The PDK used here is ASAP7 with modified .lib files: the timing, capacitance and power values were changed, while the .lef, .gds and wire RC files are unchanged. All results below are for the modified .lib, and differ from what the original PDK gives.

==> src/rtl/err_stat_monitor.sv <==
// Error statistics over a window of approximate-multiplier samples.
// Ports: start/in_valid/in_ready/x/y/z_approx in; out_valid/out_ready/sum/max/count/bias out.
module err_stat_monitor #(
  parameter int WIN_LOG2 = 8
) (
  input  logic                    clk,
  input  logic                    rst_n,
  input  logic                    start,
  input  logic                    in_valid,
  output logic                    in_ready,
  input  logic [7:0]              x,
  input  logic [7:0]              y,
  input  logic [15:0]             z_approx,
  output logic                    out_valid,
  input  logic                    out_ready,
  output logic [16+WIN_LOG2-1:0]  sum_abs_err,
  output logic [15:0]             max_abs_err,
  output logic [WIN_LOG2:0]       err_count,
  output logic [17+WIN_LOG2-1:0]  bias_sum
);

  localparam int WIN = 1 << WIN_LOG2;
  localparam int CW  = WIN_LOG2 + 1;
  localparam int SW  = 16 + WIN_LOG2;
  localparam int BW  = 17 + WIN_LOG2;

  typedef enum logic [1:0] {
    IDLE   = 2'd0,
    RUN    = 2'd1,
    DRAIN  = 2'd2,
    REPORT = 2'd3
  } state_t;

  state_t          state_q, state_d;
  logic [CW-1:0]   cnt_q, cnt_d;
  logic            stg_vld_q, stg_vld_d;
  logic [7:0]      stg_x_q, stg_x_d;
  logic [7:0]      stg_y_q, stg_y_d;
  logic [15:0]     stg_z_q, stg_z_d;
  logic [SW-1:0]   sum_q, sum_d;
  logic [15:0]     max_q, max_d;
  logic [CW-1:0]   ecnt_q, ecnt_d;
  logic [BW-1:0]   bias_q, bias_d;

  logic            clr;
  logic            accept;
  logic            last;
  logic [15:0]     exact;
  logic [16:0]     err;
  logic [15:0]     abs_err;

  assign last    = (cnt_q == CW'(WIN - 1));
  assign exact   = 16'(stg_x_q) * 16'(stg_y_q);
  // 17-bit difference keeps the sign of an under-estimate.
  assign err     = {1'b0, stg_z_q} - {1'b0, exact};
  assign abs_err = err[16] ? 16'(-err) : err[15:0];

  always_comb begin
    state_d = state_q;
    clr     = 1'b0;
    accept  = 1'b0;
    unique case (state_q)
      IDLE: begin
        if (start) begin
          clr     = 1'b1;
          state_d = RUN;
        end
      end
      RUN: begin
        if (in_valid) begin
          accept = 1'b1;
          if (last) state_d = DRAIN;
        end
      end
      DRAIN:  state_d = REPORT;
      REPORT: if (out_ready) state_d = IDLE;
      default: state_d = IDLE;
    endcase
  end

  always_comb begin
    cnt_d     = cnt_q;
    stg_vld_d = accept;
    stg_x_d   = stg_x_q;
    stg_y_d   = stg_y_q;
    stg_z_d   = stg_z_q;
    sum_d     = sum_q;
    max_d     = max_q;
    ecnt_d    = ecnt_q;
    bias_d    = bias_q;
    if (accept) begin
      cnt_d   = cnt_q + CW'(1);
      stg_x_d = x;
      stg_y_d = y;
      stg_z_d = z_approx;
    end
    if (clr) begin
      cnt_d  = '0;
      sum_d  = '0;
      max_d  = '0;
      ecnt_d = '0;
      bias_d = '0;
    end else if (stg_vld_q) begin
      sum_d  = sum_q + SW'(abs_err);
      bias_d = bias_q + {{WIN_LOG2{err[16]}}, err};
      if (abs_err > max_q) max_d = abs_err;
      if (err != '0) ecnt_d = ecnt_q + CW'(1);
    end
  end

  always_ff @(posedge clk or negedge rst_n) begin
    if (!rst_n) begin
      state_q   <= IDLE;
      cnt_q     <= '0;
      stg_vld_q <= 1'b0;
      stg_x_q   <= '0;
      stg_y_q   <= '0;
      stg_z_q   <= '0;
      sum_q     <= '0;
      max_q     <= '0;
      ecnt_q    <= '0;
      bias_q    <= '0;
    end else begin
      state_q   <= state_d;
      cnt_q     <= cnt_d;
      stg_vld_q <= stg_vld_d;
      stg_x_q   <= stg_x_d;
      stg_y_q   <= stg_y_d;
      stg_z_q   <= stg_z_d;
      sum_q     <= sum_d;
      max_q     <= max_d;
      ecnt_q    <= ecnt_d;
      bias_q    <= bias_d;
    end
  end

  assign in_ready    = (state_q == RUN);
  assign out_valid   = (state_q == REPORT);
  assign sum_abs_err = sum_q;
  assign max_abs_err = max_q;
  assign err_count   = ecnt_q;
  assign bias_sum    = bias_q;

endmodule

==> config.mk <==
export PLATFORM = asap7
export DESIGN_NAME = err_stat_monitor
export DESIGN_NICKNAME = d
export VERILOG_FILES = /design/src/rtl/err_stat_monitor.sv
export SDC_FILE = /design/constraint.sdc
export NUM_CORES = 1
export LEC_CHECK = 0
export BC_NLDM_LIB_FILES = /design/modified/asap7sc7p5t_AO_RVT_FF_nldm_211120.lib /design/modified/asap7sc7p5t_INVBUF_RVT_FF_nldm_220122.lib /design/modified/asap7sc7p5t_OA_RVT_FF_nldm_211120.lib /design/modified/asap7sc7p5t_SIMPLE_RVT_FF_nldm_211120.lib /design/modified/asap7sc7p5t_SEQ_RVT_FF_nldm_220123.lib
export BUFFER_PORTS_ARGS = -buffer_cell BUFx2_ASAP7_75t_R
export CAP_MARGIN = 20
export CORE_AREA = 1 1 16.5 19.8
export CORNER = BC
export DETAILED_ROUTE_END_ITERATION = 10
export DIE_AREA = 0 0 17.5 20.8
export PLACE_DENSITY = 0.86
export REMOVE_ABC_BUFFERS = 1
export SETUP_SLACK_MARGIN = 30.0
export SKIP_LAST_GASP = 1
export SLEW_MARGIN = 20
export SYNTH_ARGS = -nofsm -noshare
export SYNTH_HDL_FRONTEND = slang
export SYNTH_SLANG_ARGS = --single-unit
==> constraint.sdc <==
# times in ps, capacitances in fF
create_clock -name clk -period 1150 [get_ports clk]
set_clock_uncertainty 5 [all_clocks]
set_input_delay 115 -clock clk [delete_from_list [all_inputs] [get_ports clk]]
set_output_delay 115 -clock clk [all_outputs]
set_load 5 [all_outputs]
==> asap7_excerpts/config.mk <==
# From asap7/config.mk (excerpt)
# The design's config.mk overrides what is set with ?=.
export DONT_USE_CELLS          = *x1p*_ASAP7* *xp*_ASAP7*
export DONT_USE_CELLS          += SDF* ICG*
export PLACE_DENSITY ?= 0.60
export MIN_ROUTING_LAYER       ?= M2
export MIN_CLK_ROUTING_LAYER   ?= M4
export MAX_ROUTING_LAYER       ?= M7
==> asap7_excerpts/tech.lef <==
# From asap7/lef/asap7_tech_1x_201209.lef (excerpt)
LAYER M1
  TYPE ROUTING ;
  DIRECTION VERTICAL ;
  PITCH 0.036 ;
  WIDTH 0.018 ;
END M1
LAYER M2
  TYPE ROUTING ;
  DIRECTION HORIZONTAL ;
  WIDTH 0.018 ;
  PITCH 0.045 0.036 ;
END M2
LAYER M3
  TYPE ROUTING ;
  DIRECTION VERTICAL ;
  PITCH 0.036 ;
  WIDTH 0.018 ;
END M3
LAYER M4
  TYPE ROUTING ;
  DIRECTION HORIZONTAL ;
  PITCH 0.048 ;
  WIDTH 0.024 ;
END M4
LAYER M5
  TYPE ROUTING ;
  DIRECTION VERTICAL ;
  PITCH 0.048 ;
  WIDTH 0.024 ;
END M5
LAYER M6
  TYPE ROUTING ;
  DIRECTION HORIZONTAL ;
  PITCH 0.064 ;
  WIDTH 0.032 ;
END M6
LAYER M7
  TYPE ROUTING ;
  DIRECTION VERTICAL ;
  PITCH 0.064 ;
  WIDTH 0.032 ;
  TYPE ROUTING ;
  DIRECTION VERTICAL ;
END M7
# From asap7/lef/asap7sc7p5t_28_R_1x_220121a.lef (excerpt)
SITE asap7sc7p5t
  CLASS CORE ;
  SIZE 0.054 BY 0.270 ;
END asap7sc7p5t
==> asap7_excerpts/setRC.tcl <==
# From asap7/setRC.tcl (excerpt)
# Resistance in kohm and capacitance in fF, per um of wire. Final timing uses extracted values instead.
set_layer_rc -layer M2 -resistance 4.62311E-02 -capacitance 1.84542E-01
set_layer_rc -layer M3 -resistance 3.63251E-02 -capacitance 1.53955E-01
set_layer_rc -layer M4 -resistance 2.03083E-02 -capacitance 1.89434E-01
set_layer_rc -layer M5 -resistance 1.93005E-02 -capacitance 1.71593E-01
set_layer_rc -layer M6 -resistance 1.18619E-02 -capacitance 1.76146E-01
set_layer_rc -layer M7 -resistance 1.25311E-02 -capacitance 1.47030E-01
set_wire_rc -signal -resistance 3.23151E-02 -capacitance 1.73323E-01
set_wire_rc -clock -resistance 5.13971E-02 -capacitance 1.44549E-01
==> asap7_excerpts/modified/cells.lib <==
/* Modified .lib (not the original ASAP7 values) */
/* An excerpt, not the whole library; the values are the modified ones that the flow read. It holds,
   for a selection of cell families, the type with the most instances after synthesis of run 1. It
   also covers part of the worst setup path after layout of run 1. Delay tables are given for some
   arcs of that path, cut to the rows and columns near its slews and loads. Where several tables fit
   an arc's edges, the slowest sets its delay; tables that set no delay on this path are left out.
   Further tables are examples, with their first few index points only. Units and nominal
   conditions, the same in each file, are given once. Other cells, attributes and tables are
   omitted. */
/* /design/modified/asap7sc7p5t_AO_RVT_FF_nldm_211120.lib (modified) */
library (asap7sc7p5t_AO_RVT_FF_nldm_211120) {
  delay_model : table_lookup;
  capacitive_load_unit (1,ff);
  leakage_power_unit : "1pW";
  time_unit : "1ps";
  voltage_unit : "1V";
  nom_voltage : 0.77;
  lu_table_template (delay_template_7x7_x1) {
    variable_1 : input_net_transition;
    variable_2 : total_output_net_capacitance;
  }
  cell (AO21x1_ASAP7_75t_R) {
    area : 0.08748;
    leakage_power () {
      value : 132.864;
    }
    pin (Y) {
      direction : output;
      function : "(A1 * A2) + (B)";
      max_capacitance : 46.08;
      timing () {
        related_pin : "B";
        timing_sense : positive_unate;
        timing_type : combinational;
        when : "(!A1 * A2)";
        cell_fall (delay_template_7x7_x1) {
          index_1 ("10, 20");
          index_2 ("0.72, 1.44");
          values ( \
            "21.7359, 24.6853", \
            "24.5556, 27.5342" \
          );
        }
      }
    }
    pin (A1) {
      direction : input;
      capacitance : 0.595208;
    }
    pin (A2) {
      direction : input;
      capacitance : 0.608806;
    }
    pin (B) {
      direction : input;
      capacitance : 0.609084;
    }
  }
}
/* /design/modified/asap7sc7p5t_INVBUF_RVT_FF_nldm_220122.lib (modified) */
library (asap7sc7p5t_INVBUF_RVT_FF_nldm_211120) {
  lu_table_template (delay_template_7x7_x1) {
    variable_1 : input_net_transition;
    variable_2 : total_output_net_capacitance;
  }
  cell (BUFx2_ASAP7_75t_R) {
    area : 0.0729;
    leakage_power () {
      value : 157.431;
    }
    pin (Y) {
      direction : output;
      function : "A";
      max_capacitance : 92.16;
      timing () {
        related_pin : "A";
        timing_sense : positive_unate;
        timing_type : combinational;
        cell_rise (delay_template_7x7_x1) {
          index_1 ("5, 10, 20");
          index_2 ("1.44, 2.88");
          values ( \
            "15.6563, 18.4779", \
            "17.5375, 20.3519", \
            "20.8714, 23.6682" \
          );
        }
      }
    }
    pin (A) {
      direction : input;
      capacitance : 0.461634;
    }
  }
  cell (INVx1_ASAP7_75t_R) {
    area : 0.04374;
    leakage_power () {
      value : 46.9673;
    }
    pin (Y) {
      direction : output;
      function : "!A";
      max_capacitance : 46.08;
    }
    pin (A) {
      direction : input;
      capacitance : 0.512787;
    }
  }
  cell (INVx2_ASAP7_75t_R) {
    area : 0.05832;
    pin (Y) {
      direction : output;
      function : "!A";
      max_capacitance : 92.16;
      timing () {
        related_pin : "A";
        timing_sense : negative_unate;
        timing_type : combinational;
        cell_fall (delay_template_7x7_x1) {
          index_1 ("40, 80, 160");
          index_2 ("5.76, 11.52, 23.04");
          values ( \
            "16.5388, 24.286, 36.7679", \
            "21.2306, 31.8205, 47.5507", \
            "27.007, 40.9721, 62.1369" \
          );
        }
      }
    }
    pin (A) {
      direction : input;
      capacitance : 0.990337;
    }
  }
}
/* /design/modified/asap7sc7p5t_OA_RVT_FF_nldm_211120.lib (modified) */
library (asap7sc7p5t_OA_RVT_FF_nldm_211120) {
  lu_table_template (delay_template_7x7_x1) {
    variable_1 : input_net_transition;
    variable_2 : total_output_net_capacitance;
  }
  cell (OA211x2_ASAP7_75t_R) {
    area : 0.11664;
    leakage_power () {
      value : 196.667;
    }
    pin (Y) {
      direction : output;
      function : "(A1 * B * C) + (A2 * B * C)";
      max_capacitance : 92.16;
    }
    pin (A1) {
      direction : input;
      capacitance : 0.432933;
    }
    pin (A2) {
      direction : input;
      capacitance : 0.456335;
    }
    pin (B) {
      direction : input;
      capacitance : 0.349614;
    }
    pin (C) {
      direction : input;
      capacitance : 0.357809;
    }
  }
  cell (OAI21x1_ASAP7_75t_R) {
    area : 0.11664;
    pin (Y) {
      direction : output;
      function : "(!A1 * !A2) + (!B)";
      max_capacitance : 46.08;
      timing () {
        related_pin : "B";
        timing_sense : negative_unate;
        timing_type : combinational;
        when : "(!A1 * A2)";
        cell_rise (delay_template_7x7_x1) {
          index_1 ("20, 40, 80");
          index_2 ("2.88, 5.76, 11.52");
          values ( \
            "14.2958, 19.6203, 28.7367", \
            "19.0509, 26.1174, 36.9242", \
            "25.3969, 34.9909, 49.5372" \
          );
        }
      }
    }
    pin (A1) {
      direction : input;
      capacitance : 0.991368;
    }
    pin (A2) {
      direction : input;
      capacitance : 0.863136;
    }
    pin (B) {
      direction : input;
      capacitance : 1.10311;
    }
  }
}
/* /design/modified/asap7sc7p5t_SIMPLE_RVT_FF_nldm_211120.lib (modified) */
library (asap7sc7p5t_SIMPLE_RVT_FF_nldm_250407) {
  lu_table_template (delay_template_7x7) {
    variable_1 : input_net_transition;
    variable_2 : total_output_net_capacitance;
  }
  power_lut_template (power_template_7x7) {
    variable_1 : input_transition_time;
    variable_2 : total_output_net_capacitance;
  }
  cell (AND2x2_ASAP7_75t_R) {
    area : 0.08748;
    cell_leakage_power : 130.687;
    leakage_power () {
      value : 130.687;
    }
    pin (Y) {
      direction : output;
      function : "(A * B)";
      max_capacitance : 92.16;
    }
    pin (A) {
      direction : input;
      capacitance : 0.588148;
    }
    pin (B) {
      direction : input;
      capacitance : 0.600091;
    }
  }
  cell (AND3x1_ASAP7_75t_R) {
    area : 0.08748;
    pin (Y) {
      direction : output;
      function : "(A * B * C)";
      max_capacitance : 46.08;
      timing () {
        related_pin : "C";
        timing_sense : positive_unate;
        timing_type : combinational;
        cell_fall (delay_template_7x7) {
          index_1 ("40, 80");
          index_2 ("0.72, 1.44");
          values ( \
            "28.2128, 31.1105", \
            "35.9946, 39.0725" \
          );
        }
      }
    }
    pin (A) {
      direction : input;
      capacitance : 0.679455;
    }
    pin (B) {
      direction : input;
      capacitance : 0.636945;
    }
    pin (C) {
      direction : input;
      capacitance : 0.671234;
    }
  }
  cell (FAx1_ASAP7_75t_R) {
    area : 0.20412;
    cell_leakage_power : 187.605;
    leakage_power () {
      value : 187.605;
    }
    pin (CON) {
      direction : output;
      function : "(!A * !B) + (!A * !CI) + (!B * !CI)";
      max_capacitance : 46.08;
      timing () {
        related_pin : "A";
        timing_sense : negative_unate;
        timing_type : combinational;
        when : "(!B * CI)";
        cell_fall (delay_template_7x7) {
          index_1 ("20, 40");
          index_2 ("1.44, 2.88");
          values ( \
            "27.3248, 36.6088", \
            "32.2527, 42.4581" \
          );
        }
      }
      internal_power () {
        related_pin : "CI";
        rise_power (power_template_7x7) {
          index_1 ("5, 10, 20");
          index_2 ("0.72, 1.44, 2.88");
          values ( \
            "0.456675, 0.45982, 0.462137", \
            "0.449954, 0.454886, 0.459146", \
            "0.43938, 0.446573, 0.453551" \
          );
        }
      }
    }
    pin (SN) {
      direction : output;
      function : "(A * B * !CI) + (A * !B * CI) + (!A * B * CI) + (!A * !B * !CI)";
      max_capacitance : 46.08;
    }
    pin (A) {
      direction : input;
      capacitance : 1.98198;
    }
    pin (B) {
      direction : input;
      capacitance : 2.17472;
    }
    pin (CI) {
      direction : input;
      capacitance : 1.60175;
    }
  }
  cell (NAND2x1_ASAP7_75t_R) {
    area : 0.08748;
    cell_leakage_power : 98.5808;
    leakage_power () {
      value : 98.5808;
    }
    pin (Y) {
      direction : output;
      function : "(!A) + (!B)";
      max_capacitance : 46.08;
      timing () {
        related_pin : "A";
        timing_sense : negative_unate;
        timing_type : combinational;
        cell_rise (delay_template_7x7) {
          index_1 ("5, 10, 20");
          index_2 ("0.72, 1.44");
          values ( \
            "8.14269, 10.2451", \
            "9.86368, 11.9786", \
            "12.909, 15.4254" \
          );
        }
      }
    }
    pin (A) {
      direction : input;
      capacitance : 1.0574;
    }
    pin (B) {
      direction : input;
      capacitance : 1.05894;
    }
  }
  cell (NOR2x1_ASAP7_75t_R) {
    area : 0.08748;
    cell_leakage_power : 49.5427;
    leakage_power () {
      value : 49.5427;
    }
    pin (Y) {
      direction : output;
      function : "(!A * !B)";
      max_capacitance : 46.08;
      timing () {
        related_pin : "A";
        timing_sense : negative_unate;
        timing_type : combinational;
        cell_rise (delay_template_7x7) {
          index_1 ("5, 10, 20");
          index_2 ("0.72, 1.44");
          values ( \
            "8.92376, 11.4083", \
            "10.5267, 13.0905", \
            "12.5917, 15.6485" \
          );
        }
      }
    }
    pin (A) {
      direction : input;
      capacitance : 0.926024;
    }
    pin (B) {
      direction : input;
      capacitance : 0.938561;
    }
  }
  cell (OR2x2_ASAP7_75t_R) {
    area : 0.08748;
    cell_leakage_power : 137.771;
    leakage_power () {
      value : 137.771;
    }
    pin (Y) {
      direction : output;
      function : "(A) + (B)";
      max_capacitance : 92.16;
      timing () {
        related_pin : "A";
        timing_sense : positive_unate;
        timing_type : combinational;
        cell_rise (delay_template_7x7) {
          index_1 ("20, 40, 80");
          index_2 ("1.44, 2.88, 5.76");
          values ( \
            "25.9245, 29.1663, 34.8916", \
            "31.8067, 35.1126, 40.9156", \
            "39.658, 43.1399, 49.0115" \
          );
        }
      }
    }
    pin (A) {
      direction : input;
      capacitance : 0.499484;
    }
    pin (B) {
      direction : input;
      capacitance : 0.497677;
    }
  }
  cell (TIEHIx1_ASAP7_75t_R) {
    area : 0.04374;
    cell_leakage_power : 0.761064;
    leakage_power () {
      value : 0.761064;
    }
    pin (H) {
      direction : output;
      function : "1";
    }
  }
  cell (XNOR2x1_ASAP7_75t_R) {
    area : 0.17496;
    pin (Y) {
      direction : output;
      function : "(A * B) + (!A * !B)";
      max_capacitance : 46.08;
      timing () {
        related_pin : "B";
        timing_sense : positive_unate;
        timing_type : combinational;
        when : "A";
        cell_fall (delay_template_7x7) {
          index_1 ("20, 40, 80");
          index_2 ("1.44, 2.88");
          values ( \
            "31.4506, 36.641", \
            "38.5159, 43.7623", \
            "48.3475, 53.7144" \
          );
        }
      }
    }
    pin (A) {
      direction : input;
      capacitance : 1.89978;
    }
    pin (B) {
      direction : input;
      capacitance : 1.92014;
    }
  }
  cell (XNOR2x2_ASAP7_75t_R) {
    area : 0.16038;
    cell_leakage_power : 142.016;
    leakage_power () {
      value : 142.016;
    }
    pin (Y) {
      direction : output;
      function : "(A * B) + (!A * !B)";
      max_capacitance : 92.16;
      internal_power () {
        related_pin : "B";
        rise_power (power_template_7x7) {
          index_1 ("5, 10, 20");
          index_2 ("1.44, 2.88");
          values ( \
            "1.51189, 1.53575", \
            "1.49744, 1.51988", \
            "1.48869, 1.51157" \
          );
        }
      }
    }
    pin (A) {
      direction : input;
      capacitance : 1.22293;
    }
    pin (B) {
      direction : input;
      capacitance : 1.1462;
    }
  }
}
/* /design/modified/asap7sc7p5t_SEQ_RVT_FF_nldm_220123.lib (modified) */
library (asap7sc7p5t_SEQ_RVT_FF_nldm_220123) {
  lu_table_template (delay_template_7x7) {
    variable_1 : input_net_transition;
    variable_2 : total_output_net_capacitance;
  }
  power_lut_template (passive_power_template_7x1) {
    variable_1 : input_transition_time;
  }
  cell (DFFASRHQNx1_ASAP7_75t_R) {
    area : 0.37908;
    leakage_power () {
      value : 312.7;
    }
    pin (QN) {
      direction : output;
      function : "IQN";
      max_capacitance : 46.08;
      timing () {
        related_pin : "CLK";
        timing_sense : non_unate;
        timing_type : rising_edge;
        cell_rise (delay_template_7x7) {
          index_1 ("10, 20, 40");
          index_2 ("5.76, 11.52");
          values ( \
            "53.4837, 68.8287", \
            "56.0047, 71.3439", \
            "59.6574, 74.9904" \
          );
        }
      }
    }
    pin (CLK) {
      direction : input;
      capacitance : 0.437742;
      internal_power () {
        when : "(!D * !RESETN * !SETN * !QN)";
        rise_power (passive_power_template_7x1) {
          index_1 ("5, 10, 20");
          values ( \
            "0.357915, 0.352736, 0.34772" \
          );
        }
      }
    }
    pin (D) {
      direction : input;
      capacitance : 0.542383;
    }
    pin (RESETN) {
      direction : input;
      capacitance : 0.698531;
    }
    pin (SETN) {
      direction : input;
      capacitance : 1.01308;
    }
    ff (IQN,IQNN) {
      clear : "!SETN";
      clocked_on : "CLK";
      next_state : "!D";
      preset : "!RESETN";
    }
  }
}
Results with the modified .lib:
# Cells and area after synthesis of run 1, for the excerpt's cell types
[synth_cell_usage]
columns = ["cell", "count", "area_um2"]
rows = [
  ["INVx1", 154, 6.736],
  ["DFFASRHQNx1", 118, 44.731],
  ["XNOR2x2", 99, 15.878],
  ["NAND2x1", 86, 7.523],
  ["AO21x1", 84, 7.348],
  ["BUFx2", 84, 6.124],
  ["AND2x2", 76, 6.648],
  ["NOR2x1", 75, 6.561],
  ["AND3x1", 71, 6.211],
  ["OR2x2", 66, 5.774],
  ["FAx1", 57, 11.635],
  ["OA211x2", 46, 5.365],
  ["OAI21x1", 35, 4.082],
  ["XNOR2x1", 8, 1.400],
  ["TIEHIx1", 1, 0.044],
  ["types not in the excerpt (34)", 324, 40.182],
  ["all cells", 1384, 176.243],
]

# Cell delays on the worst setup path of the routed design of run 1
# Extracted parasitics: loads include the wires, and delays are computed at the effective capacitance, not at the whole load.
[layout_launch]
kind = "flip-flop to flip-flop"
launch_clock_arrival_ps = 73.0
[layout_path_arcs]
columns = ["cell", "pins", "edges", "input_wire_delay_ps", "in_slew_ps", "fanout", "output_load_fF", "arc_delay_ps"]
rows = [
  ["DFFASRHQNx1", "CLK -> QN", "rise -> rise", 0.0, 13.4, 10, 8.95, 61.7],
  ["OR2x2", "A -> Y", "rise -> rise", 2.1, 61.2, 1, 2.09, 37.4],
  ["FAx1", "A -> SN", "rise -> fall", 0.1, 15.3, 2, 2.58, 82.4],
  ["XNOR2x2", "B -> Y", "fall -> rise", 0.3, 85.5, 2, 2.19, 57.1],
  ["XNOR2x2", "A -> Y", "rise -> fall", 0.3, 21.2, 1, 2.06, 48.4],
  ["FAx1", "A -> CON", "fall -> rise", 0.1, 16.9, 7, 5.67, 67.0],
  ["FAx1", "CON -> SN", "rise -> fall", 0.0, 126.1, 3, 1.67, 43.0],
  ["INVx1", "A -> Y", "fall -> rise", 0.1, 61.7, 1, 2.06, 19.2],
  ["FAx1", "A -> CON", "rise -> fall", 0.1, 24.1, 2, 2.38, 34.5],
  ["MAJx2", "C -> Y", "fall -> fall", 0.2, 55.0, 2, 1.21, 45.4],
  ["OA21x2", "A2 -> Y", "fall -> fall", 0.1, 17.1, 3, 3.17, 27.2],
  ["OR4x1", "A -> Y", "fall -> fall", 0.5, 15.3, 3, 2.64, 42.6],
  ["[... 2 more ...]", "n/a", "n/a", "n/a", "n/a", "n/a", "n/a", "n/a"],
  ["FAx1", "CI -> CON", "fall -> rise", 0.1, 18.5, 1, 1.17, 31.3],
  ["XOR2x2", "A -> Y", "rise -> rise", 0.1, 47.3, 1, 1.45, 53.2],
  ["XNOR2x2", "B -> Y", "rise -> fall", 0.2, 19.4, 10, 7.61, 59.6],
  ["AND3x1", "C -> Y", "fall -> fall", 1.0, 41.5, 1, 0.69, 28.4],
  ["AO21x1", "B -> Y", "fall -> fall", 0.1, 10.8, 1, 0.71, 21.9],
  ["OR5x2", "E -> Y", "fall -> fall", 0.1, 10.8, 9, 8.63, 73.0],
  ["XNOR2x1", "B -> Y", "fall -> fall", 1.0, 48.9, 2, 1.81, 42.0],
  ["OR4x1", "A -> Y", "fall -> fall", 0.2, 30.0, 1, 1.20, 41.1],
  ["OA31x2", "A1 -> Y", "fall -> fall", 0.2, 17.7, 2, 3.13, 26.2],
  ["OAI21x1", "B -> Y", "fall -> rise", 0.2, 21.1, 11, 10.24, 26.0],
  ["INVx2", "A -> Y", "rise -> fall", 3.0, 79.8, 11, 8.38, 25.4],
  ["AO21x2", "A1 -> Y", "fall -> fall", 1.5, 36.8, 1, 0.58, 33.6],
]
[layout_capture]
t_arrival_ps = 1147.3
t_required_ps = 1212.2
setup_slack_ps = 64.9

Results with the modified .lib:
==> results of run 1 <==
-- through the flow --
stage	utilization	TNS (ps)	hold WS, ps
finish	0.673	0	40.1
global placement	0.649	-159	39.8
CTS	0.671	0	39.8
detailed placement	0.649	-428	39.4
global route	0.673	0	42.2
floorplan	-	-1150	36.2
-- kinds of logic (layout without fill, tap and decap cells) --
kind of cell	count (synthesis)	in the layout	synth area share
xor gates and xnor gates	132	132	0.121
AOI/OAI and AO/OA	279	280	0.186
other	1	118	0.000248
adders and majority gates	81	81	0.0839
and+or+nand+nor	515	515	0.271
buffers and inverters	258	324	0.0843
DFF	118	118	0.254
-- worst max-delay path, delay by kind of cell (launching register included) --
kind | cells | cell delay, ps
AOI/OAI and AO/OA | 6 | 153
xor gates and xnor gates | 5 | 260
adders and majority gates | 5 | 304
buffers and inverters | 2 | 45
DFF | 1 | 62
and+or+nand+nor | 6 | 239
-- registers in the layout, summed over array words and instances, names as in the netlist --
signal,flops
cnt_q,9
stg_y_q,8
stg_vld_q,1
stg_z_q,16
state_q,2
max_abs_err,16
bias_sum,25
stg_x_q,8
sum_abs_err,24
err_count,9
-- cell usage in the layout (no fill, tap or decap), drive strengths merged, types with 20 or more instances in the layout --
cell type,instances
INV,165
OR2,66
OR3,59
AND3,74
MAJ,24
NOR2,76
OA21,35
FA,57
OA211,46
AND2,80
DFFASRHQN,118
BUF,157
NAND2,86
XOR2,25
TIEHI,118
XNOR2,107
OAI21,36
AO21,87
AND4,20
-- cell type report --
| type | instances | area (um^2) |
|---|---|---|
| multi-input cells | 1008 | 117 |
| fillers | 1452 | 94.0 |
| flip-flops and latches | 118 | 44.7 |
| repair buffers | 138 | 10.5 |
| inverters | 154 | 6.75 |
| tie cells | 118 | 5.16 |
| clock buffers | 19 | 4.24 |
| well taps | 138 | 4.02 |
| clock inverters | 13 | 1.65 |
-- layer usage --
layer | vias to the layer above | part of all wire
M2 | 7119 | 0.32
M7 | - | 0
M3 | 854 | 0.55
M1 | 4720 | -
M5 | 2 | 0.032
M6 | 0 | 0.00028
M4 | 122 | 0.096
-- worst paths after layout --
| check | startpoint | endpoint | depth (start not counted) |
|---|---|---|---|
| min in group asynchronous | rst_n | stg_x_q[0] | 1 |
| worst min-delay path | bias_sum[21] | bias_sum[21] | 1 |
| worst min register to register | bias_sum[21] | bias_sum[21] | 1 |
| max in group asynchronous | rst_n | sum_abs_err[20] | 2 |
| worst max register to register | stg_y_q[2] | max_abs_err[15] | 24 |
| worst max-delay path | stg_y_q[2] | max_abs_err[15] | 24 |
-- what timing repair did --
item	in CTS	in global routing
cloned	1	0
hold buffers	0	0
pin swaps	3	7
setup endpoints to repair	26	21
setup buffers	4	7
gates resized for setup	0	2
endpoints found under the hold margin	0	0
==> impl_metrics.yaml, run 1 <==
critical_path:
  cp_cell_sequence: "OR2x2 > FAx1 > XNOR2x2 > XNOR2x2 > FAx1 > INVx1 > FAx1 > MAJx2 > OA21x2 > OR4x1 > AOI21x1 > NOR2x1 > FAx1 > XOR2x2 > XNOR2x2 > AND3x1 > AO21x1 > OR5x2 > XNOR2x1 > OR4x1 > OA31x2 > OAI21x1 > INVx2 > AO21x2"
  path_max_fanout: 11
  startpoint_type: "flip-flop"
  crit_required_ps: 1212
  max_stage_delay_ps: 110
  critPathSlowestCell: "FAx1"
  r2r_slack_ps: 65
  crit_path_end_kind: "flip-flop"
  worstPathArrival_ps: 1147
  cp_common_cell: "FAx1"
  worstSetupPathType: "flip-flop to flip-flop"
cells_and_area:
  finalNonFillerCells: 1706
  fin_nets: 1649
  final_area_um2: 194
  layout-drive-gt1-share: 0.372
  diodes: 0
  syn2layout_area_growth_pct: 9.94
drt:
  wl_m2_um: 1130
  wl_m3_um: 1940
  firstDrtPassIters: 6
  ant_nets: 0
  via_per_inst: 7.51
  wire_per_inst_um: 2.07
  vias: 12800
  drtIter0Drc: 313
  wirelength_um: 3530
  drc: 0
  wl_m4_um: 339
placed_design:
  place_inst: 1662
  placement.io_buffers: 112
  placed_cell_area_um2: 187
  place.gp.congestion: 0.628
  post-dp-hpwl_um: 2680
  dp_slack_ps: -37.0
timing:
  fin_crit_ps: 1085
  min_period_over_period: 0.944
  drv_slew: 0
  max_freq_mhz: 922
  setup_violations: 0
  slew_headroom: 0.384
  tightestPinTransition_ps: 197
  finalHoldViolations: 0
  worst_slack_ps: 64.9
  rsz0062_at_grt: "no"
global_routing:
  grt_pass1_wl_um: 5650
  gr-total-overflow: 0
  grt_util_m3: 0.262
  grt_pass1_vias: 11800
  use_m2: 0.248
  use_m4: 0.0252
  grt_max_degree: 73
  track_usage: 0.118
  busiest_layer: "M3"
clocking:
  clk_pin_slew_ps: 13
  clkSinkCount: 118
  htreeDepth: 4
  cts_buffer_depth: 2
  cts_tree: "done"
  root_buffer: "BUFx4"
  numCtsBuffers: 17
  clkLatencyLatePin_ps: 73
synthesis:
  syn_inst: 1384
  ys_warn_count: 1
  yosysMostFrequentCell: "INVx1"
  synth.area.top_cells: "DFFASRHQNx1, XNOR2x2, FAx1, NAND2x1, AO21x1"
  yosysSeqAreaShare: 0.254
  syn_area_um2: 176
  async_flop_share: 1.00
  syn_avg_cell_area_um2: 0.127
  ys_types: 49
  synth_top_area_share: 0.254
  yosysTopAreaCell: "DFFASRHQNx1"
  yosys-top-cells-count: "INVx1, DFFASRHQNx1, XNOR2x2, NAND2x1"
  ys.flop_type: "DFFASRHQNx1"
  yosys_register_bits: 118
flow_run:
  maxCapViolations: 0
floorplanning:
  die_w_um: 17.5
  num_rows: 69
  fp.dieH_um: 20.8
  io_pins: 113
  fp.dieArea_um2: 364
  coreArea_um2: 288
  initial_core_util: 0.613
run_status:
  status: "complete, no violations"
hold_path:
  hp-class: "flip-flop to flip-flop"
Power of run 1 is left out: the tool's default activity adds up to more than one toggle a clock period on the data nets, which glitch-free logic cannot reach.
==> inputs of run 2 (changes only) <==
--- a/config.mk
+++ b/config.mk
@@ -8,11 +8,11 @@
 export BC_NLDM_LIB_FILES = /design/modified/asap7sc7p5t_AO_RVT_FF_nldm_211120.lib /design/modified/asap7sc7p5t_INVBUF_RVT_FF_nldm_220122.lib /design/modified/asap7sc7p5t_OA_RVT_FF_nldm_211120.lib /design/modified/asap7sc7p5t_SIMPLE_RVT_FF_nldm_211120.lib /design/modified/asap7sc7p5t_SEQ_RVT_FF_nldm_220123.lib
 export BUFFER_PORTS_ARGS = -buffer_cell BUFx2_ASAP7_75t_R
 export CAP_MARGIN = 20
-export CORE_AREA = 1 1 16.5 19.8
+export CORE_AREA = 1 1 17.3 20.8
 export CORNER = BC
 export DETAILED_ROUTE_END_ITERATION = 10
-export DIE_AREA = 0 0 17.5 20.8
-export PLACE_DENSITY = 0.86
+export DIE_AREA = 0 0 18.3 21.8
+export PLACE_DENSITY = 0.82
 export REMOVE_ABC_BUFFERS = 1
 export SETUP_SLACK_MARGIN = 30.0
 export SKIP_LAST_GASP = 1
==> constraint.sdc (replaced) <==
# times in ps, capacitances in fF
create_clock -name clk -period 895 [get_ports clk]
set_clock_uncertainty 5 [all_clocks]
set_input_delay 89.5 -clock clk [delete_from_list [all_inputs] [get_ports clk]]
set_output_delay 89.5 -clock clk [all_outputs]
set_load 5 [all_outputs]
Results with the modified .lib:
==> run 2 against run 1 <==
Non-clock buffer count rose by 305. Cell count rose by 18%. Highest routed layer is now M5. Sequential share of layout area fell by 3.2 points. The run now ends with setup timing unresolved. Setup slack got worse by 160 ps.
==> impl_metrics.yaml, run 2 (same netlist as run 1, synthesis figures left out) <==
critical_path:
  cp_common_cell: "FAx1"
  path_max_fanout: 7
  worstSetupPathType: "flip-flop to flip-flop"
  startpoint_type: "flip-flop"
  crit_required_ps: 950
  critPathSlowestCell: "FAx1"
  crit_path_end_kind: "flip-flop"
  worstPathArrival_ps: 1047
  max_stage_delay_ps: 80
placed_design:
  place.gp.congestion: 0.572
  placement.io_buffers: 112
  placed_cell_area_um2: 209
  post-dp-hpwl_um: 3030
run_status:
  status: "complete, but fails checks"
  violations: "setup timing"
clocking:
  numCtsBuffers: 17
  clkLatencyLatePin_ps: 75
  cts_tree: "done"
  cts_buffer_depth: 2
  htreeDepth: 4
  cts.hold.buffers_added: 0
  root_buffer: "BUFx4"
  clkSinkCount: 118
  clk_pin_slew_ps: 14
timing:
  fin_crit_ps: 992
  slew_headroom: 0.358
  drv_slew: 0
  hold_ws_ps: 24.7
  worst_slack_ps: -96.7
  setup_violations: 48
  tightestPinTransition_ps: 205
  min_period_over_period: 1.11
  finalHoldViolations: 0
  rsz0062_at_grt: "yes"
  max_freq_mhz: 1010
global_routing:
  grt_util_m3: 0.290
  grt_pass1_vias: 13300
  grt_pass1_wl_um: 6320
  gr-total-overflow: 0
  use_m4: 0.0242
  track_usage: 0.120
  use_m2: 0.231
  busiest_layer: "M3"
  grt_max_degree: 64
floorplanning:
  fp.dieH_um: 21.8
  io_pins: 113
  fp.dieArea_um2: 399
  num_rows: 73
  die_w_um: 18.3
  coreArea_um2: 320
  initial_core_util: 0.550
drt:
  ant_nets: 0
  wire_per_inst_um: 1.96
  firstDrtPassIters: 4
  via_per_inst: 7.02
  drc: 0
  wirelength_um: 3960
  drtIter0Drc: 295
  vias: 14200
cells_and_area:
  final_common_cell: "BUFx3"
  final_util: 0.703
  largest_register_ffs: 25
  mostFrequentLayoutCells: "BUFx3, INVx1, DFFASRHQNx1, TIEHIx1, BUFx2"
  final_area_um2: 225
  fin_nets: 1953
  syn2layout_area_growth_pct: 27.7
  layout-drive-gt1-share: 0.487
  diodes: 0
flow_run:
  maxCapViolations: 0
hold_path:
  hp-class: "input pin to flip-flop"
==> run 2: cell count changes in the layout (fill, tap and decap cells not counted), sizes merged <==
cell / change
CKINVDC: -2
INV: -4
OAI21: -1
BUF: +311
==> run 2: cell type report <==
type                    count  area [um^2]
multi-input cells        1007          119
tie cells                 118         5.16
inverters                 154         6.78
clock inverters             7        0.569
well taps                 146         4.26
fillers                  1483         95.3
repair buffers            443         38.9
flip-flops and latches    118         44.7
clock buffers              25         6.18
==> run 2: path summary, 6_finish.rpt <==
kind | to | start | cells after the start | slack [ps]
min | state_q[1] | out_ready | 2 | 25
max | max_abs_err[4] | stg_x_q[5] | 28 | -97
min in group asynchronous | stg_y_q[1] | rst_n | 1 | 27
max reg2reg | max_abs_err[4] | stg_x_q[5] | 28 | -97
min reg2reg | bias_sum[21] | bias_sum[21] | 1 | 40
max in group asynchronous | bias_sum[18] | rst_n | 2 | 724
==> run 2: critical path: cells and delay by family, from the launching register on <==
kind	cells	cell delay, ps
compound gates	4	76
buf+inv	7	151
flops	1	42
fa+ha+maj	5	297
xor+xnor	4	170
simple gates	8	230
==> run 2: what timing repair did <==
action	in CTS	in global routing
endpoints found under the setup margin	56	59
gates resized for setup	50	16
gates cloned	1	0
pin swaps	112	61
setup buffers	47	24
==> run 2: layer usage <==
| layer | wire length [um] | part of all wire |
|---|---|---|
| M2 | 1220 | 0.31 |
| M3 | 2300 | 0.58 |
| M4 | 340 | 0.086 |
| M5 | 105 | 0.027 |
| M6 | 0 | 0 |
| M7 | 0 | 0 |
==> run 2: per-stage QoR <==
stage,setup WS (ps),TNS [ps],std cells
2_1_floorplan,-325,-12867,1397
3_3_place_gp,-120,-3185,1914
3_5_place_dp,-140,-4029,1914
4_1_cts,-88.1,-2573,1994
5_1_grt,-129,-4600,2018
6_report,-96.7,-3008,2018
Power of run 2 is left out for the same reason.
==> inputs of run 3 (changes only) <==
--- a/config.mk
+++ b/config.mk
@@ -5,6 +5,7 @@
 export SDC_FILE = /design/constraint.sdc
 export NUM_CORES = 1
 export LEC_CHECK = 0
+export ABC_AREA = 1
 export BC_NLDM_LIB_FILES = /design/modified/asap7sc7p5t_AO_RVT_FF_nldm_211120.lib /design/modified/asap7sc7p5t_INVBUF_RVT_FF_nldm_220122.lib /design/modified/asap7sc7p5t_OA_RVT_FF_nldm_211120.lib /design/modified/asap7sc7p5t_SIMPLE_RVT_FF_nldm_211120.lib /design/modified/asap7sc7p5t_SEQ_RVT_FF_nldm_220123.lib
 export BUFFER_PORTS_ARGS = -buffer_cell BUFx2_ASAP7_75t_R
 export CAP_MARGIN = 20
Results with the modified .lib:
==> run 3 against run 2 <==
The run now ends clean. Synthesized cell count rose by 8.3%. Non-clock buffer count decreased by 212. Critical path depth up 5. Flip-flop and latch count did not move. Critical endpoint is now max_abs_err[12]. Highest routed layer unchanged.
==> impl_metrics.yaml, run 3 <==
synthesis:
  ys.flop_type: "DFFASRHQNx1"
  ys_warn_count: 1
  synth_fa_ha_area_frac: 0.0706
  yosys_register_bits: 118
  async_flop_share: 1.00
  yosysTopAreaCell: "DFFASRHQNx1"
  synthSimpleGateAreaFrac: 0.334
  syn_avg_cell_area_um2: 0.117
  syn_inst: 1499
  yosys-top-cells-count: "INVx1, NAND2x1, NOR2x1, DFFASRHQNx1, OAI21x1"
  yosysMostFrequentCell: "INVx1"
  synth.area.top_cells: "DFFASRHQNx1, NAND2x1, INVx1, OAI21x1, FAx1"
  syn_area_um2: 176
  synth-compound-area-share: 0.180
  yosysSeqAreaShare: 0.254
  synth_xor_area_frac: 0.0565
  synth_top_area_share: 0.254
  synth_comb_area_leader: "simple AND/OR/NAND/NOR gates"
  ys_types: 39
global_routing:
  grt_pass1_vias: 12400
  track_usage: 0.113
  grt_max_degree: 65
  grt_pass1_wl_um: 5910
  gr-total-overflow: 0
timing:
  rsz0062_at_grt: "yes"
  finalHoldViolations: 0
  setup_violations: 0
  hold_ws_ps: 30.3
  drv_slew: 0
  tightestPinTransition_ps: 227
  min_period_over_period: 0.968
  slew_headroom: 0.291
  max_freq_mhz: 1150
  tns_ps: 0
  fin_crit_ps: 866
cells_and_area:
  num-fill-cells: 1594
  largest_register_ffs: 25
  mostFrequentLayoutCells: "INVx1, NAND2x1, NOR2x1"
  layout-drive-gt1-share: 0.256
  fin_nets: 1918
  regArea_um2: 44.7
  diodes: 0
  final_common_cell: "INVx1"
  syn2layout_area_growth_pct: 19.4
  multi_input_area_um2: 114
hold_path:
  min-delay-start: "z_approx[5]"
  hp-class: "input pin to flip-flop"
flow_run:
  maxCapViolations: 0
critical_path:
  worstPathArrival_ps: 916
  max_stage_delay_ps: 85
  r2r_start: "stg_y_q[6]"
  startpoint_type: "flip-flop"
  cp-startpoint: "stg_y_q[6]"
  critPathSlowestCell: "FAx1"
  worstSetupPathType: "flip-flop to flip-flop"
  crit_required_ps: 945
  cp_common_cell: "NAND2x2"
  path_max_fanout: 5
  crit_path_end_kind: "flip-flop"
clocking:
  numCtsBuffers: 17
  clk_pin_slew_ps: 14
  root_buffer: "BUFx4"
  cts_buffer_depth: 2
  clkLatencyLatePin_ps: 73
  htreeDepth: 4
  cts_tree: "done"
  clkSinkCount: 118
  cts.hold.buffers_added: 0
drt:
  wire_per_inst_um: 1.89
  drtIter0Drc: 230
  vias: 13100
  drc: 0
  wirelength_um: 3740
  wl_m2_um: 1160
  maxUsedRoutingLayer: "M5"
  ant_nets: 0
  wl_m4_um: 320
  wl_m3_um: 2160
  firstDrtPassIters: 4
  via_per_inst: 6.62
placed_design:
  placement.io_buffers: 112
  post-dp-hpwl_um: 2910
  place.gp.congestion: 0.589
floorplanning:
  num_rows: 73
  fp.dieArea_um2: 399
  fp.dieH_um: 21.8
  io_pins: 113
  die_w_um: 18.3
  initial_core_util: 0.549
  coreArea_um2: 320
run_status:
  status: "complete, no violations"
## run 3: cell types whose count changed in the layout (fill, tap and decap cells not counted), moves of 83 or more
cell / before / now
NAND2x1: 85 / 285
BUFx3: 300 / 104
INVx1: 151 / 305
XNOR2x2: 99 / 12
OAI21x1: 35 / 118
## run 3: path summary, 6_finish.rpt
| path | to | slack [ps] | cells after the start |
|---|---|---|---|
| min reg2reg | bias_sum[2] | 31 | 1 |
| min in group asynchronous | sum_abs_err[14] | 39 | 1 |
| max | max_abs_err[12] | 29 | 33 |
| max reg2reg | max_abs_err[12] | 29 | 33 |
| max in group asynchronous | bias_sum[9] | 708 | 2 |
| min | stg_z_q[5] | 30 | 2 |
## run 3: logic make-up (layout without fill, tap and decap cells)
logic type      after synthesis  after routing
compound gates              283            283
xor+xnor                     62             62
fa+ha+maj                    63             63
buf+inv                     376            597
flops                       118            118
other cells                   1            118
simple gates                596            596
## run 3: repair_timing
| action | in CTS | in global routing |
|---|---|---|
| pin swaps | 39 | 67 |
| setup endpoints to repair | 54 | 43 |
| setup buffers | 28 | 49 |
| hold endpoints to repair | 0 | 0 |
| resized for setup | 21 | 32 |
## run 3: final cells by class
cell class              instances  area share
multi-input cells            1004       0.545
flip-flops and latches        118       0.213
repair buffers                231      0.0925
inverters                     334      0.0718
clock buffers                  23      0.0268
tie cells                     118      0.0246
well taps                     146      0.0203
clock inverters                 9     0.00625
## run 3: per-layer routing
metal	vias to the layer above	global-route usage
M5	0	0.0293
M7	-	0
M1	5018	-
M3	723	0.265
M6	0	0
M4	96	0.0230
M2	7284	0.226
## run 3: metrics by stage
stage / instances / utilization / setup WS, ps / cell area, um^2
floorplan: 1574 / - / -160 / 178
global placement: 1874 / 0.605 / -64.8 / 194
detailed placement: 1874 / 0.605 / -84.0 / 194
CTS: 1934 / 0.637 / 30.1 / 204
global route: 1983 / 0.656 / -9.96 / 210
finish: 1983 / 0.656 / 28.6 / 210
## run 3: critical path: cells and delay by family, from the launching register on
| kind | cells | cell delay [ps] |
|---|---|---|
| simple gates | 17 | 275 |
| fa+ha+maj | 4 | 265 |
| flops | 1 | 43 |
| xor+xnor | 1 | 46 |
| compound gates | 3 | 61 |
| buf+inv | 8 | 143 |
Power of run 3 is left out for the same reason.
